File: config.mk
export PLATFORM = ihp-sg13g2
export DESIGN_NAME = hazard_scoreboard
export DESIGN_NICKNAME = d
export VERILOG_FILES = /design/src/rtl/hazard_pkg.sv /design/src/rtl/hazard_match.sv /design/src/rtl/hazard_scoreboard.sv
export SDC_FILE = /design/constraint.sdc
export NUM_CORES = 1
export LEC_CHECK = 0
export BUFFER_PORTS_ARGS = -buffer_cell sg13g2_buf_2
export CORE_MARGIN = 20
export CORE_UTILIZATION = 49
export DETAILED_ROUTE_END_ITERATION = 7
export GPL_ROUTABILITY_DRIVEN = 0
export PLACE_DENSITY = 0.77
export SLEW_MARGIN = 20
export SYNTH_ARGS = -nofsm -noshare
export SYNTH_HDL_FRONTEND = slang
export SYNTH_SLANG_ARGS = --single-unit
File: constraint.sdc
create_clock -name clk -period 1.4 [get_ports clk]
set_input_delay 0.42 -clock clk [delete_from_list [all_inputs] [get_ports clk]]
set_output_delay 0.42 -clock clk [all_outputs]
set_load 0.01 [all_outputs]
File: src/rtl/hazard_pkg.sv
// Shared types for the decode-stage hazard scoreboard: FSM state codes and
// the per-stage scoreboard entry.
package hazard_pkg;

    // Widest register specifier an entry can hold; narrower REG_BITS values
    // are zero-extended into this field.
    localparam int REG_BITS_MAX = 8;

    localparam logic [1:0] ST_IDLE    = 2'd0;
    localparam logic [1:0] ST_DSTALL  = 2'd1;
    localparam logic [1:0] ST_BSHADOW = 2'd2;

    typedef struct packed {
        logic                    valid;
        logic [REG_BITS_MAX-1:0] rd;
        logic                    isLoad;
    } scbEntry_t;

endpackage

File: src/rtl/hazard_match.sv
// Combinational RAW comparator for one scoreboard entry: flags when a live
// in-flight destination equals either source the decode instruction reads.
module hazard_match
    import hazard_pkg::*;
(
    input  logic                    entValid,
    input  logic [REG_BITS_MAX-1:0] entRd,
    input  logic [REG_BITS_MAX-1:0] rs,
    input  logic [REG_BITS_MAX-1:0] rt,
    input  logic                    rsUsed,
    input  logic                    rtUsed,
    output logic                    match
);

    // Register 0 is an ordinary register here, so no zero exemption.
    assign match = entValid & ((rsUsed & (entRd == rs)) | (rtUsed & (entRd == rt)));

endmodule

File: src/rtl/hazard_scoreboard.sv
// Decode-stage hazard scoreboard: tracks in-flight destinations for DEPTH
// downstream stages, holds the front end on RAW hazards and inserts
// BR_SHADOW bubbles behind every issued branch.
module hazard_scoreboard
    import hazard_pkg::*;
#(
    parameter int REG_BITS  = 3,
    parameter int DEPTH     = 3,
    parameter int FWD_EN    = 0,
    parameter int BR_SHADOW = 2,
    parameter int CNT_W     = 16
) (
    input  logic                clk,
    input  logic                rst_n,
    input  logic                id_valid,
    input  logic [REG_BITS-1:0] id_rs,
    input  logic [REG_BITS-1:0] id_rt,
    input  logic                id_rs_used,
    input  logic                id_rt_used,
    input  logic                id_writes,
    input  logic [REG_BITS-1:0] id_rd,
    input  logic                id_is_load,
    input  logic                id_is_branch,
    input  logic                flush,
    output logic                stall,
    output logic                nop_n,
    output logic [CNT_W-1:0]    stall_cnt
);

    localparam logic [3:0] SHADOW_INIT = 4'(BR_SHADOW);

    scbEntry_t [DEPTH-1:0]   scb;
    logic      [DEPTH-1:0]   match;
    logic      [DEPTH-1:0]   isLoadVec;
    logic [REG_BITS_MAX-1:0] rsExt, rtExt;
    logic [1:0]              state, stateNxt;
    logic [3:0]              shCnt, shCntNxt;
    logic                    raw;
    logic                    unusedBits;

    assign rsExt = REG_BITS_MAX'(id_rs);
    assign rtExt = REG_BITS_MAX'(id_rt);

    for (genvar k = 0; k < DEPTH; k++) begin : gMatch
        hazard_match uMatch (
            .entValid (scb[k].valid),
            .entRd    (scb[k].rd),
            .rs       (rsExt),
            .rt       (rtExt),
            .rsUsed   (id_rs_used),
            .rtUsed   (id_rt_used),
            .match    (match[k])
        );
        assign isLoadVec[k] = scb[k].isLoad;
    end

    // With forwarding only a load sitting in EX cannot be bypassed in time.
    if (FWD_EN != 0) begin : gFwd
        assign raw = match[0] & isLoadVec[0];
    end else begin : gNoFwd
        assign raw = |match;
    end

    // Whichever of these the chosen forwarding mode ignores is folded here.
    assign unusedBits = ^{isLoadVec, match};

    // Next-state and front-end hold; a hazard on a branch wins over its
    // shadow, which only starts once the branch actually issues.
    always_comb begin
        stall    = 1'b0;
        nop_n    = 1'b1;
        stateNxt = state;
        shCntNxt = shCnt;
        case (state)
            ST_BSHADOW: begin
                stall    = 1'b1;
                nop_n    = 1'b0;
                shCntNxt = shCnt - 4'd1;
                if (shCnt <= 4'd1) begin
                    stateNxt = ST_IDLE;
                    shCntNxt = 4'd0;
                end
            end
            default: begin
                if (id_valid && raw) begin
                    stall    = 1'b1;
                    nop_n    = 1'b0;
                    stateNxt = ST_DSTALL;
                end else if (id_valid && id_is_branch) begin
                    stateNxt = ST_BSHADOW;
                    shCntNxt = SHADOW_INIT;
                end else begin
                    stateNxt = ST_IDLE;
                end
            end
        endcase
        if (flush) begin
            stateNxt = ST_IDLE;
            shCntNxt = 4'd0;
        end
    end

    // FSM and shadow counter registers.
    always_ff @(posedge clk or negedge rst_n) begin
        if (!rst_n) begin
            state <= ST_IDLE;
            shCnt <= 4'd0;
        end else begin
            state <= stateNxt;
            shCnt <= shCntNxt;
        end
    end

    // Scoreboard shift: a bubble enters entry 0 whenever decode is held.
    always_ff @(posedge clk or negedge rst_n) begin
        if (!rst_n) begin
            scb <= '0;
        end else if (flush) begin
            scb <= '0;
        end else begin
            scb[0].valid  <= id_valid & id_writes & nop_n;
            scb[0].rd     <= REG_BITS_MAX'(id_rd);
            scb[0].isLoad <= id_is_load;
            for (int k = 1; k < DEPTH; k++) scb[k] <= scb[k-1];
        end
    end

    // Saturating count of bubble cycles.
    always_ff @(posedge clk or negedge rst_n) begin
        if (!rst_n) begin
            stall_cnt <= '0;
        end else if (!nop_n && (stall_cnt != {CNT_W{1'b1}})) begin
            stall_cnt <= stall_cnt + CNT_W'(1);
        end
    end

endmodule

==> qor.txt, run 1 <==
Worst IR drop on VDD: 2.57 mV
Most frequent cells in the layout: buf_2, dfrbpq_1, xnor2_1
Final net count: 246
Crit-path max cell delay: 0.15 ns
Hold WC Path Type: reg2reg
Most common cell after layout, fill and taps aside: buf_2
1st-pass router iterations: 4
Share of layout cells above drive strength 1: 30.6%
IO Port Bufs: 34
Row count: 20
Layout Skew: 0.00420 ns
Multi-input gate area: 1350 sq um
Final Cycle Share: 120%
Unrepaired setup endpoints after global routing: yes
Max Fanout on Critical Path: 3
Slew margin rel.: 91.2%
Metal3 WL: 2370 um
Status: complete, but fails checks
Final setup viols: 11
Netlist cell types: 28
Wire length on Metal4: 137 um
Area grow syn2layout: 33.1%
Max cap viols: 0
Register area: 1670 sq um
First-pass GRT wire length: 9030 um
CP bufs+invs: 3
Cts-stage hold buffer count: 0
Clk pin slew, worst setup/hold paths: 0.04 ns
Number of global-route vias before repair: 1404
Fin Setup TNS: -1.99 ns
Max-fanout violation count: 0
Final Hold Vio Count: 0
Synth warnings: 1
Fmax achieved: 594 MHz
Clock Sinks: 34
Worst Path Arrival: 1.26 ns
CP top delay family: simple AND/OR/NAND/NOR gates
Setup CP Type: in2out
Root Buffer: buf_4
Vias: 1375
CORE AREA: 5910 sq um
Period minus WS final: 1.68 ns
Post-Syn Area: 3020 sq um
Taps Inserted: 0
Via density: 5.93
Syn nets: 178
Worst-margin pin slew: 0.221 ns
Starting Density: 51.1%
Mean Syn Cell Area: 18.9 sq um
Failing checks: setup timing
Cell Pwr Density: 570 nW/um^2
DRC: 0
Max clock buf depth: 2
CTS tree: done
Yosys reg bits: 34
Setup crit end kind: primary output
Inserted Clock Buffers: 9
Metal2 WL: 3530 um
WL/cell: 26.0 um
Largest net degree at the start of global routing: 9
Cells after synthesis: 160
CTS H-tree depth: 3
HPWL after DPL: 4340 um
DIE AREA: 14100 sq um
Horiz. Die Dim: 119 um
DP Area: 3510 sq um
Final wirelength: 6030 um
Top Ports: 36
Final Slew Violations: 0
Slowest CP cell: nand4_1
Post-synthesis sequential area ratio: 55.1%
Final instance area: 4020 sq um
GRT overflow: 0
Leak Pwr: 0.148 uW
Final worst slack: -0.284 ns
DRT antenna net count: 0
Crit path cell chain: buf_16 -> xnor2_1 -> nand4_1 -> a21oi_1 -> or3_1 -> a21oi_2 -> buf_8 -> buf_8
Worst slack at placement: -0.303 ns
Clock Latency Late Sink: 0.22 ns
DR iter-0 viols: 96
Fill count: 271
Diodes inserted: 0
Antenna violations before repair: 0
All-Layer GR Usage: 5.91%
DIE HEIGHT: 119 um
Most frequent CP cell: buf_8
CP Launch Type: input pin
WP data required: 0.98 ns
-- metal layers --
layer,up-vias,share of wire [%],global-route usage (%)
Metal5,-,0,0
Metal2,633,58,16.3
Metal1,711,-,-
Metal3,31,39,8.29
Metal4,0,2.3,0.137
-- worst paths after layout --
kind	endpoint	slack [ns]	cells after the start	startpoint
max in group asynchronous	scb[22]$_DFF_PN0_	0.62	3	rst_n
hold reg to reg	scb[19]$_DFF_PN0_	0.28	2	scb[9]$_DFF_PN0_
min in group asynchronous	stall_cnt[11]$_DFFE_PN0P_	0.44	1	rst_n
hold / removal	scb[19]$_DFF_PN0_	0.28	2	scb[9]$_DFF_PN0_
setup / recovery	nop_n	-0.28	8	id_rt[1]
setup reg to reg	stall_cnt[8]$_DFFE_PN0P_	-0.18	11	scb[13]$_DFF_PN0_
-- Yosys cell counts, drive strengths merged --
| cell type | number | area (sq um) |
|---|---|---|
| dfrbpq | 34 | 1670 |
| xor2 | 5 | 72.6 |
| or3 | 2 | 25.4 |
| xnor2 | 26 | 377 |
| o21ai | 3 | 27.2 |
| nand4 | 7 | 76.2 |
| and4 | 4 | 58.1 |
| nand3b | 1 | 12.7 |
| nor3 | 8 | 79.8 |
| or2 | 2 | 18.1 |
| mux2 | 3 | 54.4 |
| nand3 | 6 | 54.4 |
| a21o | 3 | 38.1 |
| and2 | 2 | 18.1 |
| nand2 | 8 | 61.7 |
| nor2 | 7 | 50.8 |
| a21oi | 5 | 45.4 |
| inv | 12 | 70.8 |
| or4 | 1 | 14.5 |
| nor2b | 10 | 90.7 |
| buf | 3 | 30.8 |
| nor4 | 5 | 54.4 |
| nand2b | 3 | 27.2 |
-- worst reg2reg max path, stage by stage, from the launching register on --
cell,delay (ns)
dfrbpq_1,0.22
xnor2_1,0.11
nand4_1,0.18
a21oi_2,0.10
or3_1,0.11
a21oi_2,0.10
buf_8,0.10
buf_1,0.10
buf_16,0.10
buf_1,0.07
nor4_2,0.15
xnor2_1,0.11
-- area by class of cell --
class,count,area share (%)
sequential,34,41.6
multi-input combinational,111,33.5
timing repair buffer,60,19.0
clock buffer,9,3.25
inverter,12,1.80
clock inverter,6,0.812
-- report_power, final --
group	switching, uW	total (uW)	internal, uW
registers	59.7	1500	1440
logic	140	307	167
clock network	240	488	248
-- cells by family after synthesis --
kind of cell	share of synthesized area, %
xor gates and xnor gates	14.9
buffers and inverters	3.36
muxes	1.80
and+or+nand+nor	21.2
DFF	55.1
AOI/OAI and AO/OA	3.66
-- timing repair --
action,4_1_cts,5_1_grt
gates resized for setup,11,22
endpoints found under the hold margin,0,0
setup buffers,2,4
setup endpoints to repair,10,17
pin swaps,8,15
gates cloned,0,0
-- stage by stage --
| stage | instances | hold slack, ns | total power (uW) | util [%] |
|---|---|---|---|---|
| floorplan | 160 | 0.248 | 1620 | - |
| global placement | 211 | 0.266 | 1760 | 59.4 |
| detailed placement | 211 | 0.264 | 1770 | 59.4 |
| CTS | 228 | 0.277 | 2270 | 64.3 |
| global route | 232 | 0.311 | 2380 | 68.0 |
| finish | 232 | 0.283 | 2290 | 68.0 |
-- registers in the layout (all words and copies together), names as in the netlist --
signal and count:
state 2, shCnt 4, stall_cnt 16, scb 12
Note: power is estimated with default switching activity, not from simulation.
==> run 2, diff against run 1 <==
--- a/config.mk
+++ b/config.mk
@@ -6,11 +6,13 @@
 export NUM_CORES = 1
 export LEC_CHECK = 0
 export BUFFER_PORTS_ARGS = -buffer_cell sg13g2_buf_2
+export CELL_PAD_IN_SITES_DETAIL_PLACEMENT = 1
+export CELL_PAD_IN_SITES_GLOBAL_PLACEMENT = 1
 export CORE_MARGIN = 20
-export CORE_UTILIZATION = 49
+export CORE_UTILIZATION = 40
 export DETAILED_ROUTE_END_ITERATION = 7
 export GPL_ROUTABILITY_DRIVEN = 0
-export PLACE_DENSITY = 0.77
+export PLACE_DENSITY_LB_ADDON = 0.1
 export SLEW_MARGIN = 20
 export SYNTH_ARGS = -nofsm -noshare
 export SYNTH_HDL_FRONTEND = slang
==> run 2 against run 1 <==
The run still ends with setup timing unresolved. Final area decreased by 2.3%. Die area increased by 15%. First-iteration DRC count decreased by 56%. Hold slack got worse by 0.010 ns. Cell count decreased by 0.43%. Sequential cell count unchanged. Count of clock-buffer cells in the layout unchanged. Via count decreased by 1.7%. Clock skew increased by 0.0017 ns. Highest routed layer unchanged.
==> qor.txt, run 2 (same netlist as run 1, synthesis figures left out) <==
Leak Pwr: 0.205 uW (+39%)
Row count: 22 (+10%)
Psw: 431 uW (-1.9%)
Most frequent cells in the layout: dfrbpq_1, buf_2, xnor2_1
Diodes inserted: 0 (unchanged)
Hold WC Path Type: reg2reg
Wire length on Metal4: 29 um (-79%)
Most common cell after layout, fill and taps aside: dfrbpq_1
DR iter-0 viols: 42 (-56%)
Reg2reg path depth: 10 (-1)
CORE AREA: 7190 sq um (+21%)
CTS H-tree depth: 3 (unchanged)
Cts-stage hold buffer count: 0 (unchanged)
Final Cycle Share: 115% (-5.5 points)
Placed Cells incl. Taps: 211 (unchanged)
CP Launch Type: input pin
Comb power frac: 12.8% (-0.6 points)
Largest register FFs: 16 (unchanged)
Worst IR drop on VDD: 12.5 mV (+390%)
Worst Path Arrival: 1.19 ns (-0.07 ns)
Final worst slack: -0.207 ns (+0.0763 ns)
Max-fanout violation count: 0 (unchanged)
Setup CP Type: in2out
HPWL after DPL: 4680 um (+8.0%)
Unrepaired setup endpoints after global routing: yes
Number of global-route vias before repair: 1451 (+3.3%)
Area grow syn2layout: 30.1%
Fmax achieved: 622 MHz (+4.7%)
Period minus WS final: 1.61 ns (-0.0763 ns)
CP top delay family: simple AND/OR/NAND/NOR gates
Internal Power: 1830 uW (-1.1%)
WP data required: 0.98 ns (about the same)
Root Buffer: buf_4
Failing checks: setup timing
Inserted Clock Buffers: 9 (unchanged)
Largest net degree at the start of global routing: 9 (unchanged)
Slowest CP cell: nand4_1
Top Ports: 36 (unchanged)
Max Fanout on Critical Path: 3 (unchanged)
Final setup viols: 10 (-1)
Setup crit end kind: primary output
Clock Sinks: 34 (unchanged)
Hold path cells: 2 (unchanged)
All-Layer GR Usage: 5.46% (-0.45 points)
Levels on crit path: 8 (unchanged)
CTS tree: done
Final wirelength: 6200 um (+2.8%)
Hold slack final: 0.273 ns (-0.0101 ns)
Horiz. Die Dim: 127 um (+7.1%)
Clk pin slew, worst setup/hold paths: 0.04 ns (about the same)
Fin Setup TNS: -0.708 ns (+1.28 ns)
Worst-margin pin slew: 0.220 ns (-0.000788 ns)
Crit-path max cell delay: 0.14 ns (about the same)
DIE AREA: 16100 sq um (+15%)
Final core occ: 54.7% (-13 points)
Layout Skew: 0.00592 ns (+0.00172 ns)
Switching share of total power: 19.0% (-0.13 points)
Via density: 5.85 (-1.3%)
Cell Pwr Density: 575 nW/um^2 (+1.0%)
CP bufs+invs: 3 (unchanged)
Post-route insts no fill: 231 (-0.43%)
Regs by FF count: stall_cnt (16), scb (12), shCnt (4)
Most flops, register: stall_cnt
Antenna violations before repair: 0 (unchanged)
Final Hold Vio Count: 0 (unchanged)
Max cap viols: 0 (unchanged)
Max clock buf depth: 2 (unchanged)
Final net count: 245 (-0.41%)
WL/cell: 26.9 um (+3.3%)
GRT overflow: 0 (unchanged)
Status: complete, but fails checks
Flop pwr share: 66.0% (+0.7 points)
Clock group share of total power: 21.2% (about the same)
1st-pass router iterations: 4 (unchanged)
Total power draw: 2260 uW (-1.3%)
Metal2 WL: 3760 um (+6.6%)
First-pass GRT wire length: 9560 um (+5.9%)
Slew margin rel.: 91.2% (about the same)
Share of layout cells above drive strength 1: 28.6% (-2.0 points)
Clock Latency Late Sink: 0.22 ns (about the same)
DRC: 0 (unchanged)
DRT antenna net count: 0 (unchanged)
Metal3 WL: 2410 um (+1.9%)
IO Port Bufs: 34 (unchanged)
Vias: 1351 (-1.7%)
Taps Inserted: 0 (unchanged)
Starting Density: 42.1% (-9.0 points)
DIE HEIGHT: 127 um (+7.1%)
Fill count: 468 (+73%)
Crit path cell chain: buf_16 -> xnor2_1 -> nand4_1 -> a21oi_1 -> or3_1 -> a21oi_2 -> inv_2 -> buf_8
Final Slew Violations: 0 (unchanged)
run 2: repair_timing:
item	in CTS	in global routing
hold endpoints to repair	0	0
endpoints found under the setup margin	11	23
setup buffers	6	3
resized for setup	15	8
pin swaps	19	14
run 2: worst register-to-register path, stage delays in order (launching register included):
cell and delay [ns]:
dfrbpq_1 0.22, xnor2_1 0.11, nand4_1 0.13, a21oi_1 0.13, or3_1 0.11, a21oi_2 0.10
buf_1 0.10, buf_4 0.11, buf_1 0.08, nor4_2 0.12, xnor2_1 0.12
run 2: power groups by stage:
stage	clock network (uW)	logic [uW]	registers, uW
6_report	480	289	1490
5_1_grt	533	317	1500
4_1_cts	494	288	1490
3_5_place_dp	0	269	1510
3_3_place_gp	0	255	1500
2_1_floorplan	0	103	1520
run 2: layer usage:
metal | part of all wire, % | GRT usage (%)
Metal3 | 39 | 7.76
Metal4 | 0.47 | 0
Metal2 | 61 | 15.0
Metal5 | 0 | 0
run 2: worst paths after layout:
kind / from / end / slack, ns
hold reg to reg: scb[9]$_DFF_PN0_ / scb[19]$_DFF_PN0_ / 0.27
max in group asynchronous: rst_n / stall_cnt[10]$_DFFE_PN0P_ / 0.62
setup reg to reg: scb[1]$_DFF_PN0_ / stall_cnt[11]$_DFFE_PN0P_ / -0.06
hold / removal: scb[9]$_DFF_PN0_ / scb[19]$_DFF_PN0_ / 0.27
min in group asynchronous: rst_n / stall_cnt[13]$_DFFE_PN0P_ / 0.46
setup / recovery: id_rs[1] / stall / -0.21
run 2: stage by stage:
step / area, sq um / setup slack [ns]
after floorplan: 3080 / -0.0155
after global placement: 3500 / -0.271
after detailed placement: 3500 / -0.329
after CTS: 3850 / -0.228
after global routing: 3930 / -0.306
final: 3930 / -0.207
run 2: cell type report:
class	instances	area, sq um	share of cell area, %
Multi-Input combinational cell	111	1370	34.7
Clock inverter	6	32.7	0.830
Clock buffer	9	131	3.32
Timing Repair Buffer	59	662	16.8
Inverter	12	72.6	1.85
Sequential cell	34	1670	42.4
==> run 3, diff against run 2 <==
--- a/config.mk
+++ b/config.mk
@@ -5,11 +5,13 @@
 export SDC_FILE = /design/constraint.sdc
 export NUM_CORES = 1
 export LEC_CHECK = 0
+export ABC_AREA = 1
 export BUFFER_PORTS_ARGS = -buffer_cell sg13g2_buf_2
 export CELL_PAD_IN_SITES_DETAIL_PLACEMENT = 1
 export CELL_PAD_IN_SITES_GLOBAL_PLACEMENT = 1
+export CORE_ASPECT_RATIO = 2
 export CORE_MARGIN = 20
-export CORE_UTILIZATION = 40
+export CORE_UTILIZATION = 39
 export DETAILED_ROUTE_END_ITERATION = 7
 export GPL_ROUTABILITY_DRIVEN = 0
 export PLACE_DENSITY_LB_ADDON = 0.1
==> run 3 against run 2 <==
The flow still finishes with violations (setup timing). Combinational power grew 29%. Hold slack gained 0.0066 ns. Synthesized area grew 8.3%. Wire length grew 11%. Sequential cell count is the same. Die area grew 10%. Worst setup slack gained 0.0021 ns. Core utilization shrank 0.20 points. First-iteration DRC count grew 90%. Cell count grew 28%. Critical endpoint is now nop_n. Final area grew 11%.
==> qor.txt, run 3 <==
Share of the synthesized area in the top cell type: 50.8% (-4.2 points)
Slew margin rel.: 90.0% (-1.2 points)
Failing checks: setup timing
Worst-margin pin slew: 0.251 ns (+0.0306 ns)
Fmax achieved: 623 MHz (+0.13%)
Placed Cells incl. Taps: 271 (+28%)
Post-Syn Area: 3280 sq um (+8.3%)
Final Slew Violations: 0 (unchanged)
Area grow syn2layout: 33.6%
Layout Skew: 0.00608 ns (+0.000162 ns)
Worst IR drop on VDD: 4.15 mV (-67%)
Number of global-route vias before repair: 1642 (+13%)
CTS H-tree depth: 3 (unchanged)
Synth area leaders: dfrbpq_1, nand2_1, xnor2_1
Final net count: 308 (+26%)
Worst slack at placement: -0.295 ns (+0.0337 ns)
Final instance area: 4380 sq um (+11%)
All-Layer GR Usage: 5.88% (+0.41 points)
Unrepaired setup endpoints after global routing: yes
Leak Pwr: 0.228 uW (+11%)
Share of layout cells above drive strength 1: 32.9% (+4.3 points)
Max Fanout on Critical Path: 3 (unchanged)
Root Buffer: buf_4
Cell Pwr Density: 527 nW/um^2 (-8.3%)
Status: complete, but fails checks
Mean Syn Cell Area: 15.9 sq um (-16%)
Cells after synthesis: 206 (+29%)
Netlist cell types: 21 (-25%)
Clock Sinks: 34 (unchanged)
Final wirelength: 6860 um (+11%)
Synth warnings: 1 (unchanged)
Yosys reg bits: 34 (unchanged)
Commonest cells post-synth: nand2_1, dfrbpq_1, nand3_1
Via density: 5.19 (-11%)
Setup crit end kind: primary output
Vias: 1532 (+13%)
Most frequent cells in the layout: buf_1, buf_2, nand2_2
Most common cell after layout, fill and taps aside: buf_1
Max-fanout violation count: 0 (unchanged)
Largest register FFs: 16 (unchanged)
Clk pin slew, worst setup/hold paths: 0.04 ns (about the same)
Syn nets: 224 (+26%)
Final core occ: 54.5% (-0.20 points)
Final Cycle Share: 115% (-0.15 points)
Clock Latency Late Sink: 0.22 ns (about the same)
Taps Inserted: 0 (unchanged)
R2R setup slack: -0.04 ns (+0.02 ns)
HPWL after DPL: 5260 um (+12%)
First-pass GRT wire length: 11000 um (+15%)
Mux cell area share after synthesis: 0% (-1.8 points)
Max cap viols: 0 (unchanged)
DP Area: 3830 sq um (+9.4%)
Worst Path Arrival: 1.19 ns (about the same)
Final Hold Vio Count: 0 (unchanged)
Row count: 33 (+50%)
Regs by FF count: stall_cnt (16), scb (12), shCnt (4)
Cell with the most instances after synthesis: nand2_1
Simple-Gate Fraction of Synth Area: 28.2% (+6.9 points)
Starting Density: 40.8% (-1.3 points)
WP data required: 0.98 ns (about the same)
Largest net degree at the start of global routing: 9 (unchanged)
Setup CP Type: in2out
Diodes inserted: 0 (unchanged)
DR iter-0 viols: 80 (+90%)
Inserted Clock Buffers: 9 (unchanged)
CTS tree: done
Period minus WS final: 1.61 ns (-0.00215 ns)
IO Port Bufs: 34 (unchanged)
Top Ports: 36 (unchanged)
DRC: 0 (unchanged)
Post-route insts no fill: 295 (+28%)
Fill count: 556 (+19%)
Final setup viols: 18 (+8)
DIE AREA: 17800 sq um (+10%)
Post-synthesis sequential area ratio: 50.8% (-4.2 points)
1st-pass router iterations: 4 (unchanged)
Main combinational cell family by area after synthesis: simple AND/OR/NAND/NOR gates
Antenna violations before repair: 0 (unchanged)
DRT antenna net count: 0 (unchanged)
CP Launch Type: input pin
Compound-Gate Fraction of Synth Area: 4.59% (+0.94 points)
GRT overflow: 0 (unchanged)
Most flops, register: stall_cnt
Max clock buf depth: 2 (unchanged)
Hold WC Path Type: reg2reg
WL/cell: 23.2 um (-13%)
XOR/XNOR Fraction of Synth Area: 11.5% (-3.4 points)
Ys flop type: dfrbpq_1
Biggest area consumer among synthesized cells: dfrbpq_1
DIE HEIGHT: 170 um (+34%)
CORE AREA: 8020 sq um (+12%)
Final worst slack: -0.205 ns (+0.00215 ns)
Hold slack final: 0.279 ns (+0.00658 ns)
Horiz. Die Dim: 105 um (-17%)
## run 3: cell count changes after synthesis, moves of 3 or more
cell     change
nand2_1     +37
nand3_1     +15
nor2b_1      +8
o21ai_1      +7
xnor2_1      -7
inv_1        +6
nor4_1       -5
and4_1       -4
nor3_1       -4
mux2_1       -3
nand2_2      +3
nand4_1      -3
## run 3: layer usage
metal	global-route usage, %	wire [um]
Metal2	18.1	4420
Metal3	6.94	2390
Metal4	0	53
Metal5	0	0
## run 3: area by class of cell
| type | instances | area (sq um) | share of cell area, % |
|---|---|---|---|
| clock buffer | 10 | 138 | 3.15 |
| clock inverter | 6 | 32.7 | 0.746 |
| inverter | 17 | 99.8 | 2.28 |
| multi-input combinational | 150 | 1560 | 35.7 |
| sequential | 34 | 1680 | 38.3 |
| timing repair buffer | 78 | 865 | 19.8 |
## run 3: cells by family after synthesis
group / after synthesis
buf+inv: 22
flops: 34
simple gates: 108
xor+xnor: 26
compound gates: 16
## run 3: through the flow
step | setup TNS [ns] | total power (uW)
floorplan | -2.88 | 1610
detailed placement | -5.43 | 1770
finish | -0.870 | 2310
CTS | -1.35 | 2320
global route | -3.11 | 2420
global placement | -5.04 | 1770
## run 3: worst paths after layout
kind	to	cells after the start	from
min in group asynchronous	stall_cnt[12]$_DFFE_PN0P_	1	rst_n
setup / recovery	nop_n	11	id_rt[2]
max in group asynchronous	scb[23]$_DFF_PN0_	2	rst_n
hold / removal	shCnt[3]$_DFFE_PN0P_	1	shCnt[3]$_DFFE_PN0P_
setup reg to reg	stall_cnt[7]$_DFFE_PN0P_	12	stall_cnt[0]$_DFFE_PN0P_
hold reg to reg	shCnt[3]$_DFFE_PN0P_	1	shCnt[3]$_DFFE_PN0P_
## run 3: timing repair
action                                  4_1_cts  5_1_grt
resized for setup                            32       19
pin swaps                                     7       14
hold buffers                                  0        0
setup buffers                                 4        4
endpoints found under the setup margin       17       23
hold endpoints to repair                      0        0
## run 3: worst max-delay path, stage by stage
cell,delay [ns]
buf_16,0.06
buf_1,0.07
xnor2_1,0.10
nand4_1,0.06
nand2_2,0.06
nand2_1,0.04
nand3_1,0.12
nand2_2,0.06
nand2_2,0.09
inv_4,0.04
buf_8,0.07
## run 3: report_power, final
group	internal [uW]	switching (uW)
Combinational	187	185
Sequential	1410	26.4
Clock	256	243
